File: src/rtl/pipelined_prefix_adder.sv
// Two-stage add/subtract unit: per-bit g/p/h registered, Kogge-Stone carry tree, registered sum/flags.
// Latency: 2 cycles from accepted operands to out_valid; 1 result/cycle sustained.
// Backpressure: out_ready low holds the result; stage 1 buffers one more, then in_ready drops.
//
// Ports:
//   clk, rst_n              rising-edge clock, asynchronous active-low reset
//   in_valid/in_ready       operand handshake for a, b, cin, sub
//   a, b [WIDTH]            operands; sub=1 computes a-b (cin ignored), sub=0 computes a+b+cin
//   out_valid/out_ready     result handshake for sum, cout, ovf
//   sum [WIDTH]             result modulo 2^WIDTH
//   cout, ovf               carry out of the top bit, signed overflow
module pipelined_prefix_adder #(
    parameter int WIDTH = 6
) (
    input  logic             clk,
    input  logic             rst_n,
    input  logic             in_valid,
    output logic             in_ready,
    input  logic [WIDTH-1:0] a,
    input  logic [WIDTH-1:0] b,
    input  logic             cin,
    input  logic             sub,
    output logic             out_valid,
    input  logic             out_ready,
    output logic [WIDTH-1:0] sum,
    output logic             cout,
    output logic             ovf
);

    localparam int LEVELS = $clog2(WIDTH);

    // Stage 1 state
    logic             s1_valid_q, s1_valid_d;
    logic [WIDTH-1:0] g_q, g_d;
    logic [WIDTH-1:0] p_q, p_d;
    logic [WIDTH-1:0] h_q, h_d;
    logic             c0_q, c0_d;

    // Stage 2 state
    logic             out_valid_q, out_valid_d;
    logic [WIDTH-1:0] sum_q, sum_d;
    logic             cout_q, cout_d;
    logic             ovf_q, ovf_d;

    logic             accept;
    logic             s2_load;
    logic [WIDTH-1:0] b_eff;

    // Prefix tree working values
    logic [WIDTH-1:0] gk, pk, gn, pn;
    logic [WIDTH:0]   c;

    assign s2_load  = s1_valid_q && (!out_valid_q || out_ready);
    assign in_ready = !s1_valid_q || s2_load;
    assign accept   = in_valid && in_ready;
    assign b_eff    = sub ? ~b : b;

    // Stage 1: per-bit cells. p uses OR, which is safe for carries because g
    // dominates wherever both bits are set; the sum uses h only.
    always_comb begin
        g_d        = g_q;
        p_d        = p_q;
        h_d        = h_q;
        c0_d       = c0_q;
        s1_valid_d = s1_valid_q;
        if (accept) begin
            g_d        = a & b_eff;
            p_d        = a | b_eff;
            h_d        = a ^ b_eff;
            c0_d       = sub ? 1'b1 : cin;
            s1_valid_d = 1'b1;
        end else if (s2_load) begin
            s1_valid_d = 1'b0;
        end
    end

    // Kogge-Stone tree: level l combines each bit with the span 2^l below it.
    // After the last level, (gk[i], pk[i]) covers bits [i:0].
    always_comb begin
        gk = g_q;
        pk = p_q;
        gn = g_q;
        pn = p_q;
        for (int l = 0; l < LEVELS; l++) begin
            gn = gk;
            pn = pk;
            for (int i = (1 << l); i < WIDTH; i++) begin
                gn[i] = gk[i] | (pk[i] & gk[i - (1 << l)]);
                pn[i] = pk[i] & pk[i - (1 << l)];
            end
            gk = gn;
            pk = pn;
        end
        c[0] = c0_q;
        for (int i = 0; i < WIDTH; i++) begin
            c[i + 1] = gk[i] | (pk[i] & c0_q);
        end
    end

    // Stage 2: result register, held while the consumer stalls.
    always_comb begin
        sum_d       = sum_q;
        cout_d      = cout_q;
        ovf_d       = ovf_q;
        out_valid_d = out_valid_q;
        if (s2_load) begin
            sum_d       = h_q ^ c[WIDTH-1:0];
            cout_d      = c[WIDTH];
            ovf_d       = c[WIDTH] ^ c[WIDTH-1];
            out_valid_d = 1'b1;
        end else if (out_ready) begin
            out_valid_d = 1'b0;
        end
    end

    always_ff @(posedge clk or negedge rst_n) begin
        if (!rst_n) begin
            s1_valid_q  <= 1'b0;
            g_q         <= '0;
            p_q         <= '0;
            h_q         <= '0;
            c0_q        <= 1'b0;
            out_valid_q <= 1'b0;
            sum_q       <= '0;
            cout_q      <= 1'b0;
            ovf_q       <= 1'b0;
        end else begin
            s1_valid_q  <= s1_valid_d;
            g_q         <= g_d;
            p_q         <= p_d;
            h_q         <= h_d;
            c0_q        <= c0_d;
            out_valid_q <= out_valid_d;
            sum_q       <= sum_d;
            cout_q      <= cout_d;
            ovf_q       <= ovf_d;
        end
    end

    assign out_valid = out_valid_q;
    assign sum       = sum_q;
    assign cout      = cout_q;
    assign ovf       = ovf_q;

endmodule

File: config.mk
export PLATFORM = asap7
export DESIGN_NAME = pipelined_prefix_adder
export DESIGN_NICKNAME = d
export VERILOG_FILES = /design/src/rtl/pipelined_prefix_adder.sv
export SDC_FILE = /design/constraint.sdc
export NUM_CORES = 1
export LEC_CHECK = 0
export ABC_AREA = 0
export ABC_CLOCK_PERIOD_IN_PS = 340
export BUFFER_PORTS_ARGS = -buffer_cell BUFx2_ASAP7_75t_R
export CAP_MARGIN = 20
export CORE_AREA = 1 1 9.8 7.4
export CORNER = TC
export CTS_BUF_LIST = BUFx8_ASAP7_75t_R
export DETAILED_ROUTE_END_ITERATION = 10
export DIE_AREA = 0 0 10.8 8.4
export PLACE_DENSITY = 0.64
export SYNTH_ARGS = -nofsm -noshare
export SYNTH_HDL_FRONTEND = slang
export SYNTH_SLANG_ARGS = --single-unit
export TNS_END_PERCENT = 20
File: constraint.sdc
# times in ps, capacitances in fF
create_clock -name clk -period 340 [get_ports clk]
set_clock_uncertainty 20 [all_clocks]
set_input_delay 68 -clock clk [delete_from_list [all_inputs] [get_ports clk]]
set_output_delay 68 -clock clk [all_outputs]
set_load 5 [all_outputs]
; Word level (Yosys, flattened, before mapping)
; Cells that the tools add are included.
[totals]
wordCells = 74
input_bits = 18
output_inout_bits = 10
register_bits = 29
[classes]
mux = 6
reduce_logical = 8
bitwise = 51
[op_table]
columns = operator, n
row1 = $and A1 B1 Y1, 28
row2 = $or A1 B1 Y1, 17
row3 = $xor A6 B6 Y6, 2
row4 = $and A6 B6 Y6, 1
row5 = $mux W6, 1
row6 = $not A6 Y6, 1
row7 = $or A6 B6 Y6, 1
row8 = $mux W1, 5
row9 = $reduce_bool A2 Y1, 2
row10 = $logic_and A1 B1 Y1, 2
row11 = $logic_not A1 Y1, 2
row12 = $logic_or A1 B1 Y1, 2
row13 = $xor A1 B1 Y1, 1

; Depth between registers and ports, before layout
; Gate-level depths: netlist of run 1.
[logic_depth]
ltp_word = 7
ltp_mapped = 6
ltp_nobuf = 4

; Worst setup path before layout of run 1
; Ideal clock, no wire load.
[synth_timing]
path_type = register to register
from = register out_valid_q, in the netlist out_valid
to = register g_q[3]
required_time_ps = 301.2
arrival_ps = 208.3
stages_incl_launch_ff = 7
slack_ps = 92.9
synth_period_minus_slack_ps = 247.1
path_buffers = 2
setup_time_ps = 18.8
cell_sequence = DFFASRHQNx1 > OR3x1 > BUFx6f > NAND2x2 > BUFx6f > AO21x2 > OA21x2
[synth_between]
elab_chain_cells = 5
[synth_rtl]
columns = item, line
row1 = start: declaration, 40  ; logic out_valid_q, out_valid_d;
row2 = start signal: assignment, 133  ; out_valid_q <= out_valid_d;
row3 = $logic_not A1 Y1, 53  ; assign s2_load = s1_valid_q && (!out_valid_q || out_ready);
row4 = $logic_or A1 B1 Y1, 53
row5 = $logic_and A1 B1 Y1, 53
row6 = $logic_or A1 B1 Y1, 54  ; assign in_ready = !s1_valid_q || s2_load;
row7 = net in_ready, 18  ; output logic in_ready,
row8 = $logic_and A1 B1 Y1, 55  ; assign accept = in_valid && in_ready;
row9 = end signal: assignment, 129  ; g_q <= g_d;
row10 = end: declaration, 34  ; logic [WIDTH-1:0] g_q, g_d;
; The timed path passes the listed nets, and every way through them passes these cells.
; A chain may end at the register's enable or synchronous reset.

; Worst setup path in the final report of run 1
[layout_timing]
from = register out_valid_q, in the netlist out_valid
to = output port in_ready
[layout_between]
elab_chain_cells = 4
[layout_rtl]
columns = item, line
row1 = $logic_not A1 Y1, 53
row2 = $logic_or A1 B1 Y1, 53
row3 = $logic_and A1 B1 Y1, 53
row4 = $logic_or A1 B1 Y1, 54
row5 = end: declaration, 18
; No other way between the ends.

==> results of run 1 <==
[worst max-delay path, stage by stage (launching register included)]
cell	delay, ps
DFFASRHQNx1_ASAP7_75t_R	74
OR3x1_ASAP7_75t_R	53
BUFx2_ASAP7_75t_R	38
[registers in the layout, indices dropped and copies added, names as in the netlist]
name	cells
sum	6
cout	1
c0_q	1
p_q	6
s1_valid_q	1
out_valid	1
h_q	6
ovf	1
g_q	6
[cells in the final DEF, fill, tap and decap left out, types with 2 or more instances in the layout]
| cell | instances |
|---|---|
| AO21x1_ASAP7_75t_R | 6 |
| AOI21x1_ASAP7_75t_R | 4 |
| INVx1_ASAP7_75t_R | 20 |
| AND2x2_ASAP7_75t_R | 5 |
| BUFx2_ASAP7_75t_R | 27 |
| OA21x2_ASAP7_75t_R | 19 |
| NOR3x1_ASAP7_75t_R | 2 |
| NOR2x1_ASAP7_75t_R | 10 |
| OR3x1_ASAP7_75t_R | 5 |
| XOR2x2_ASAP7_75t_R | 10 |
| BUFx8_ASAP7_75t_R | 6 |
| OR2x2_ASAP7_75t_R | 3 |
| OAI21x1_ASAP7_75t_R | 3 |
| NAND2x1_ASAP7_75t_R | 10 |
| DFFASRHQNx1_ASAP7_75t_R | 29 |
| TIEHIx1_ASAP7_75t_R | 29 |
| OAI22x1_ASAP7_75t_R | 5 |
[cells by family after synthesis]
logic type             after synthesis
flip-flops                          29
AND/OR/NAND/NOR                     39
other                                1
buffers and inverters               26
AO/OA/AOI/OAI                       45
XOR/XNOR                            11
[metal layers]
layer	vias to the layer above	global-route usage	part of all wire	wire, um
M6	0	0	0	0
M1	577	-	-	-
M3	51	0.1019	0.44	168
M5	0	0.02950	0.050	19
M2	788	0.1284	0.42	159
M7	-	0	0	0
M4	18	0.02466	0.079	30
[where the power goes]
part / leakage (nW) / switching [mW] / internal, mW / total [mW]
Combinational: 11.0 / 0.0599 / 0.0568 / 0.117
Sequential: 5.39 / 0.0184 / 0.117 / 0.135
Clock: 1.61 / 0.0395 / 0.0622 / 0.102
[per-stage QoR]
| stage | hold slack (ps) | power (mW) |
|---|---|---|
| after floorplan | 26.84 | 0.2347 |
| after detailed placement | 42.29 | 0.2551 |
| after CTS | 14.32 | 0.3561 |
| after global routing | 14.04 | 0.3659 |
| final | 15.17 | 0.3539 |
| after global placement | 40.73 | 0.2540 |
[area by class of cell]
| class | instances | area, um2 |
|---|---|---|
| fillers | 299 | 25.81 |
| flip-flops and latches | 29 | 10.99 |
| multi-input cells | 95 | 10.86 |
| repair buffers | 27 | 1.968 |
| well taps | 46 | 1.341 |
| tie cells | 29 | 1.268 |
| clock buffers | 6 | 1.050 |
| inverters | 20 | 0.8748 |
| clock inverters | 2 | 0.1604 |
[worst min-delay path by stage]
stage,endpoint,slack [ps],cells after the start
finish,out_valid$_DFFE_PN0P_,15,2
global route,out_valid$_DFFE_PN0P_,14,2
CTS,out_valid$_DFFE_PN0P_,14,2
detailed placement,h_q[3]$_DFFE_PN0P_,42,1
global placement,h_q[3]$_DFFE_PN0P_,41,1
floorplan,c0_q$_DFFE_PN0P_,27,0
==> reports/summary.txt, run 1 <==
Reg clk slew, reported paths: 14 ps
critical path endpoint category: output port
Pre-antenna DRT Iters: 2
total via count after detailed routing: 1,434
unrepaired setup endpoints after global routing: no
worst slew slack as a fraction of its limit: 0.6088
share of the synthesized area in the top cell type: 0.4643
outcome: completed
CTS tree: done
Data required, critical path: 252 ps
post-synthesis area per instance: 0.1568 um2
cell area after layout: 28.52 um2
Yosys Warn Count: 1
placed cell area: 27.31 um2
main combinational cell family by area after synthesis: compound AO/OA/AOI/OAI gates
share of the cycle needed by the critical path after routing: 0.8870
hold path startpoint: out_ready
pins over their slew limit: 0
hold crit path type: in -> reg
Post-Syn Instances: 151
number of instances resized during post-cts repair: 0
clock insertion delay at the later pin of the skew report: 47 ps
post-synthesis compound-gate area fraction: 0.2260
overall fraction of global-route tracks in use: 0.05732
cell row count: 23
maximum clock frequency: 3.316 GHz
diode insertion count for antenna repair: 0
Detailed Route WL: 378 um
Top Ports: 28
xor-xnor portion of the synthesized cell area: 0.07451
Final min period: 301.6 ps
total number of clock tree sinks: 29
via count of the first global-routing pass: 1,407
overall die height: 8.400 um
die boundary width: 10.80 um
crit path kind: reg -> out
arrival time at the worst endpoint: 214 ps
Synth top cells by count: DFFASRHQNx1_ASAP7_75t_R (29), INVx1_ASAP7_75t_R (20), OA21x2_ASAP7_75t_R (19)
most repeated cell in the gate-level netlist after synthesis: DFFASRHQNx1_ASAP7_75t_R
DR vias/cell: 5.646
count of antenna-violating nets left after detailed routing: 0
Inserted Clock Buffers: 5
startpoint types: flop
slack of the worst reg-to-reg path: 81 ps
Longest Clk Path Bufs: 2
IR drop worst, VDD: 4538 uV
setup-violating endpoint count in the final report: 0
Placeable Area: 54.33 um2
global-route wire length before repair: 637 um
Place WS: 72.28 ps
top cells by area in the synthesized netlist: DFFASRHQNx1_ASAP7_75t_R (46%), OA21x2_ASAP7_75t_R (8.2%), XOR2x2_ASAP7_75t_R (6.8%)
clock tree root driver cell: BUFx8_ASAP7_75t_R
maximum capacitance violations: 0
Final WS setup: 38.43 ps
Remaining Overflow, GRT: 0
overall die area: 90.72 um2
maximum number of pins on one net before global-route repair: 30
area leader, netlist: DFFASRHQNx1_ASAP7_75t_R
dominant synthesized flop cell: DFFASRHQNx1_ASAP7_75t_R
sequential share of the synthesized area: 0.4643
simple-gate share of the synthesized area: 0.1583
number of H-tree levels: 2
drc violations: 0
actual slew at the worst max-slew pin: 125.2 ps
Area growth, synth to finish: 20.44%
Post-DP HPWL: 290.6 um
hold violation total from the final report: 0
adder-cell share of the synthesized area: 0
routability congestion estimate from global placement: 0.4944
crit path launch: out_valid$_DFFE_PN0P_
Yosys reg bits: 29
r2r startpoint: out_valid$_DFFE_PN0P_
proportion of register bits with asynchronous set or reset after synthesis: 1.000
number of non-filler instances in the completed layout: 254
Post-CTS Hold Buffers: 0
Starting DRT DRC Count: 44
count of distinct cell types in the synthesized netlist: 32
power density over the cells: 12,410 nW/um2
combined area of all synthesized cells: 23.68 um2
count of port buffers added during placement: 27
reg-to-reg critical path endpoint: g_q[0]$_DFFE_PN0P_
nets: 225
Leakage: 18.05 nW
termination of the worst setup path: in_ready
length in cells of the worst reg-to-reg path: 4
Starting Density: 0.4359
crit path max fanout: 4
final core utilization: 0.5250
Placed Cells: 246
share of post-route cells with drive strength above 1: 0.3894
total setup buffers inserted after CTS: 0
routed len/inst: 1.488 um
Setup Total Neg Slack: 0 ps
No activity file was read; power rests on OpenSTA's default activity.
==> run 2: changes to the inputs <==
Settings changed: PLACE_DENSITY 0.64 to 0.62.
==> reports/summary.txt, run 2 (synthesized netlist as in run 1, its figures left out) <==
Data required, critical path: 252 ps (about the same)
commonest cells after routing, fill and taps aside: DFFASRHQNx1_ASAP7_75t_R (29), TIEHIx1_ASAP7_75t_R (29), BUFx2_ASAP7_75t_R (27)
max layer used: M5
Starting DRT DRC Count: 40 (-9.1%)
CTS tree: done
power density over the cells: 12,210 nW/um2 (-1.6%)
routed wl M3: 172 um (+2.4%)
clock insertion delay at the later pin of the skew report: 46 ps (about the same)
max incr delay on CP: 73 ps (about the same)
count of antenna-violating nets left after detailed routing: 0 (unchanged)
DR vias/cell: 5.787 (+2.5%)
number of instances resized during post-cts repair: 0 (unchanged)
crit path kind: reg -> out
Detailed Route WL: 384 um (+1.6%)
maximum capacitance violations: 0 (unchanged)
Reg clk slew, reported paths: 13 ps (about the same)
IR drop worst, VDD: 4251 uV (-6.3%)
overall die height: 8.400 um (unchanged)
Placed Cells: 246 (unchanged)
startpoint types: flop
routed len/inst: 1.518 um (+2.0%)
number of cells on the worst hold path: 2 (unchanged)
critical path endpoint category: output port
total number of clock tree sinks: 29 (unchanged)
number of H-tree levels: 2 (unchanged)
arrival time at the worst endpoint: 214 ps (about the same)
number of non-filler instances in the completed layout: 253 (-0.39%)
Top Ports: 28 (unchanged)
hold violation total from the final report: 0 (unchanged)
wire length on M2: 159 um (unchanged)
die boundary width: 10.80 um (unchanged)
drc violations: 0 (unchanged)
Post-DP HPWL: 296.8 um (+2.1%)
nets: 225 (unchanged)
Area growth, synth to finish: 19.95%
Starting Density: 0.4359 (unchanged)
maximum clock frequency: 3.316 GHz (about the same)
total setup buffers inserted after CTS: 0 (unchanged)
via count of the first global-routing pass: 1,398 (-0.64%)
diode insertion count for antenna repair: 0 (unchanged)
hold crit path type: in -> reg
Final min period: 301.6 ps (-0.005900 ps)
crit path max fanout: 4 (unchanged)
routability congestion estimate from global placement: 0.4909 (-0.71%)
share of post-route cells with drive strength above 1: 0.3816 (-0.007781)
Placeable Area: 54.33 um2 (unchanged)
Leakage: 17.90 nW (-0.85%)
Setup Total Neg Slack: 0 ps (unchanged)
slowest stage cell on the critical path: DFFASRHQNx1_ASAP7_75t_R
Pre-antenna DRT Iters: 2 (unchanged)
overall die area: 90.72 um2 (unchanged)
unrepaired setup endpoints after global routing: no
maximum number of pins on one net before global-route repair: 30 (unchanged)
pins over their slew limit: 0 (unchanged)
Remaining Overflow, GRT: 0 (unchanged)
clock tree root driver cell: BUFx8_ASAP7_75t_R
outcome: completed
worst slew slack as a fraction of its limit: 0.6090 (about the same)
setup-violating endpoint count in the final report: 0 (unchanged)
Longest Clk Path Bufs: 2 (unchanged)
length in cells of the worst reg-to-reg path: 4 (unchanged)
actual slew at the worst max-slew pin: 125.1 ps (-0.07834 ps)
total via count after detailed routing: 1,464 (+2.1%)
M4 WL post-DR: 33 um (+10%)
chain of cells forming the critical path: OR3x1, BUFx2
overall fraction of global-route tracks in use: 0.05740 (+0.00008153)
global-route wire length before repair: 633 um (-0.63%)
Inserted Clock Buffers: 5 (unchanged)
count of port buffers added during placement: 27 (unchanged)
share of the cycle needed by the critical path after routing: 0.8869 (about the same)
Post-CTS Hold Buffers: 0 (unchanged)
cell row count: 23 (unchanged)
run 2: changes by cell type in the layout (fill, tap and decap cells not counted), sizes merged:
cell and change:
INV -1
run 2: layout make-up:
type / count / area (um2)
fill: 303 / 25.92
inverter: 20 / 0.8748
tap: 46 / 1.341
timing repair buffer: 27 / 1.968
clock inverter: 1 / 0.04374
sequential: 29 / 10.99
multi-input combinational: 95 / 10.86
tie: 29 / 1.268
clock buffer: 6 / 1.050
run 2: path summary, 6_finish.rpt:
| path | from | end | slack [ps] |
|---|---|---|---|
| max | out_valid$_DFFE_PN0P_ | in_ready | 38 |
| min | out_ready | out_valid$_DFFE_PN0P_ | 15 |
| max reg2reg | out_valid$_DFFE_PN0P_ | g_q[0]$_DFFE_PN0P_ | 80 |
| min reg2reg | s1_valid_q$_DFFE_PN0P_ | out_valid$_DFFE_PN0P_ | 41 |
| max in group asynchronous | rst_n | h_q[2]$_DFFE_PN0P_ | 252 |
| min in group asynchronous | rst_n | sum[0]$_DFFE_PN0P_ | 22 |
run 2: worst max-delay path: cells and delay by family, from the launching register on:
kind          cells  cell delay, ps
simple gates      1              54
buf+inv           1              38
flops             1              73
run 2: per-layer routing:
| layer | global-route usage | vias to the layer above |
|---|---|---|
| M1 | - | 576 |
| M2 | 0.1322 | 805 |
| M3 | 0.1005 | 66 |
| M4 | 0.02648 | 17 |
| M5 | 0.02563 | 0 |
| M6 | 0 | 0 |
| M7 | 0 | - |
run 2: power breakdown:
part / total, mW / switching, mW / internal (mW)
registers: 0.136 / 0.0185 / 0.117
logic: 0.117 / 0.0602 / 0.0568
clock network: 0.0942 / 0.0341 / 0.0601
total: 0.347 / 0.113 / 0.234
run 2: through the flow:
stage	cell area (um2)	worst slack (ps)	hold WS [ps]	power (mW)	util
3_5_place_dp	27.31	71.83	42.16	0.2555	0.5027
4_1_cts	28.40	37.95	14.83	0.3497	0.5228
3_3_place_gp	27.31	76.05	40.91	0.2542	0.5027
5_1_grt	28.40	31.76	15.11	0.3598	0.5228
2_1_floorplan	24.90	92.94	26.84	0.2347	-
6_report	28.40	38.44	15.31	0.3469	0.5228
==> run 3: changes to the inputs <==
Settings changed: CTS_BUF_LIST BUFx8_ASAP7_75t_R to BUFx4_ASAP7_75t_R BUFx8_ASAP7_75t_R BUFx16f_ASAP7_75t_R, PLACE_DENSITY 0.62 to default, PLACE_DENSITY_LB_ADDON from default to 0.2.
==> reports/summary.txt, run 3 (synthesized netlist as in run 1, its figures left out) <==
Final min period: 311.0 ps (+9.417 ps)
slack of the worst reg-to-reg path: 79 ps (-2 ps)
total setup buffers inserted after CTS: 0 (unchanged)
startpoint types: flop
outcome: completed
crit path kind: reg -> out
worst slew slack as a fraction of its limit: 0.6051 (-0.003892)
routed wl M3: 162 um (-5.8%)
pins over their slew limit: 0 (unchanged)
unrepaired setup endpoints after global routing: no
M4 WL post-DR: 39 um (+18%)
share of the cycle needed by the critical path after routing: 0.9146 (+0.02770)
Detailed Route WL: 372 um (-3.1%)
cell row count: 23 (unchanged)
routability congestion estimate from global placement: 0.4873 (-0.73%)
wire length on M2: 155 um (-2.5%)
hold crit path type: in -> reg
maximum capacitance violations: 0 (unchanged)
share of post-route cells with drive strength above 1: 0.3894 (+0.007781)
crit path max fanout: 4 (unchanged)
die boundary width: 10.80 um (unchanged)
r2r startpoint: out_valid$_DFFE_PN0P_
overall die height: 8.400 um (unchanged)
Longest Clk Path Bufs: 2 (unchanged)
power density over the cells: 11,810 nW/um2 (-3.3%)
placed cell area: 27.31 um2 (unchanged)
critical path endpoint category: output port
number of non-filler instances in the completed layout: 254 (+0.40%)
global-route wire length before repair: 605 um (-4.4%)
arrival time at the worst endpoint: 223 ps (+9 ps)
Setup Total Neg Slack: 0 ps (unchanged)
drc violations: 0 (unchanged)
Data required, critical path: 252 ps (about the same)
nets: 225 (unchanged)
number of instances resized during post-cts repair: 0 (unchanged)
Top Ports: 28 (unchanged)
total number of clock tree sinks: 29 (unchanged)
Area growth, synth to finish: 19.21%
total via count after detailed routing: 1,449 (-1.0%)
Leakage: 17.56 nW (-1.9%)
Remaining Overflow, GRT: 0 (unchanged)
clock tree root driver cell: BUFx4_ASAP7_75t_R
commonest cells after routing, fill and taps aside: DFFASRHQNx1_ASAP7_75t_R (29), TIEHIx1_ASAP7_75t_R (29), BUFx2_ASAP7_75t_R (27)
count of port buffers added during placement: 27 (unchanged)
actual slew at the worst max-slew pin: 126.4 ps (+1.245 ps)
Post-DP HPWL: 292.1 um (-1.6%)
Inserted Clock Buffers: 5 (unchanged)
clock insertion delay at the later pin of the skew report: 54 ps (+8 ps)
routed len/inst: 1.465 um (-3.5%)
Placed Cells: 246 (unchanged)
hold violation total from the final report: 0 (unchanged)
Pre-antenna DRT Iters: 3 (+1)
maximum clock frequency: 3.216 GHz (-3.0%)
Starting DRT DRC Count: 22 (-45%)
Starting Density: 0.4359 (unchanged)
maximum number of pins on one net before global-route repair: 30 (unchanged)
diode insertion count for antenna repair: 0 (unchanged)
final core utilization: 0.5196 (-0.003221)
Reg clk slew, reported paths: 19 ps (+6 ps)
Final WS setup: 29.02 ps (-9.417 ps)
via count of the first global-routing pass: 1,344 (-3.9%)
hold path startpoint: out_ready
overall die area: 90.72 um2 (unchanged)
cell area after layout: 28.23 um2 (-0.62%)
Placeable Area: 54.33 um2 (unchanged)
Place WS: 72.62 ps (+0.7888 ps)
DR vias/cell: 5.705 (-1.4%)
overall fraction of global-route tracks in use: 0.05432 (-0.003081)
crit path launch: out_valid$_DFFE_PN0P_
count of antenna-violating nets left after detailed routing: 0 (unchanged)
IR drop worst, VDD: 3855 uV (-9.3%)
CTS tree: done
setup-violating endpoint count in the final report: 0 (unchanged)
number of H-tree levels: 2 (unchanged)
Post-CTS Hold Buffers: 0 (unchanged)
## run 3: area by class of cell
type | instances | area, um2
Inverter | 20 | 0.8748
Fill cell | 303 | 26.10
Sequential cell | 29 | 10.99
Clock inverter | 1 | 0.05832
Timing Repair Buffer | 27 | 1.968
Multi-Input combinational cell | 95 | 10.86
Clock buffer | 7 | 0.8602
Tie cell | 29 | 1.268
Tap cell | 46 | 1.341
## run 3: through the flow
step	hold slack [ps]	total power, mW
final	5.890	0.3334
after global routing	4.430	0.3435
after CTS	5.165	0.3348
after detailed placement	41.50	0.2551
after global placement	40.80	0.2541
after floorplan	26.84	0.2347
## run 3: final timing paths
kind	to	cells past startpoint
min in group asynchronous	h_q[5]$_DFFE_PN0P_	1
hold / removal	out_valid$_DFFE_PN0P_	2
setup / recovery	in_ready	2
hold reg to reg	out_valid$_DFFE_PN0P_	1
max in group asynchronous	sum[3]$_DFFE_PN0P_	1
setup reg to reg	g_q[1]$_DFFE_PN0P_	4
## run 3: metal layers
metal / vias up / global-route usage / share of wire
M1: 577 / - / -
M2: 792 / 0.1299 / 0.42
M3: 65 / 0.09227 / 0.44
M4: 15 / 0.02603 / 0.10
M5: 0 / 0.02176 / 0.040
M6: 0 / 0 / 0
M7: - / 0 / 0
## run 3: where the power goes
part	leakage, nW	internal (mW)	total, mW	switching (mW)
clock network	1.13	0.0467	0.0814	0.0347
logic	11.0	0.0568	0.117	0.0601
registers	5.39	0.116	0.135	0.0185
## run 3: worst max-delay path, stage by stage (launching register included)
cell	delay (ps)
DFFASRHQNx1_ASAP7_75t_R	76
OR3x1_ASAP7_75t_R	54
BUFx2_ASAP7_75t_R	38
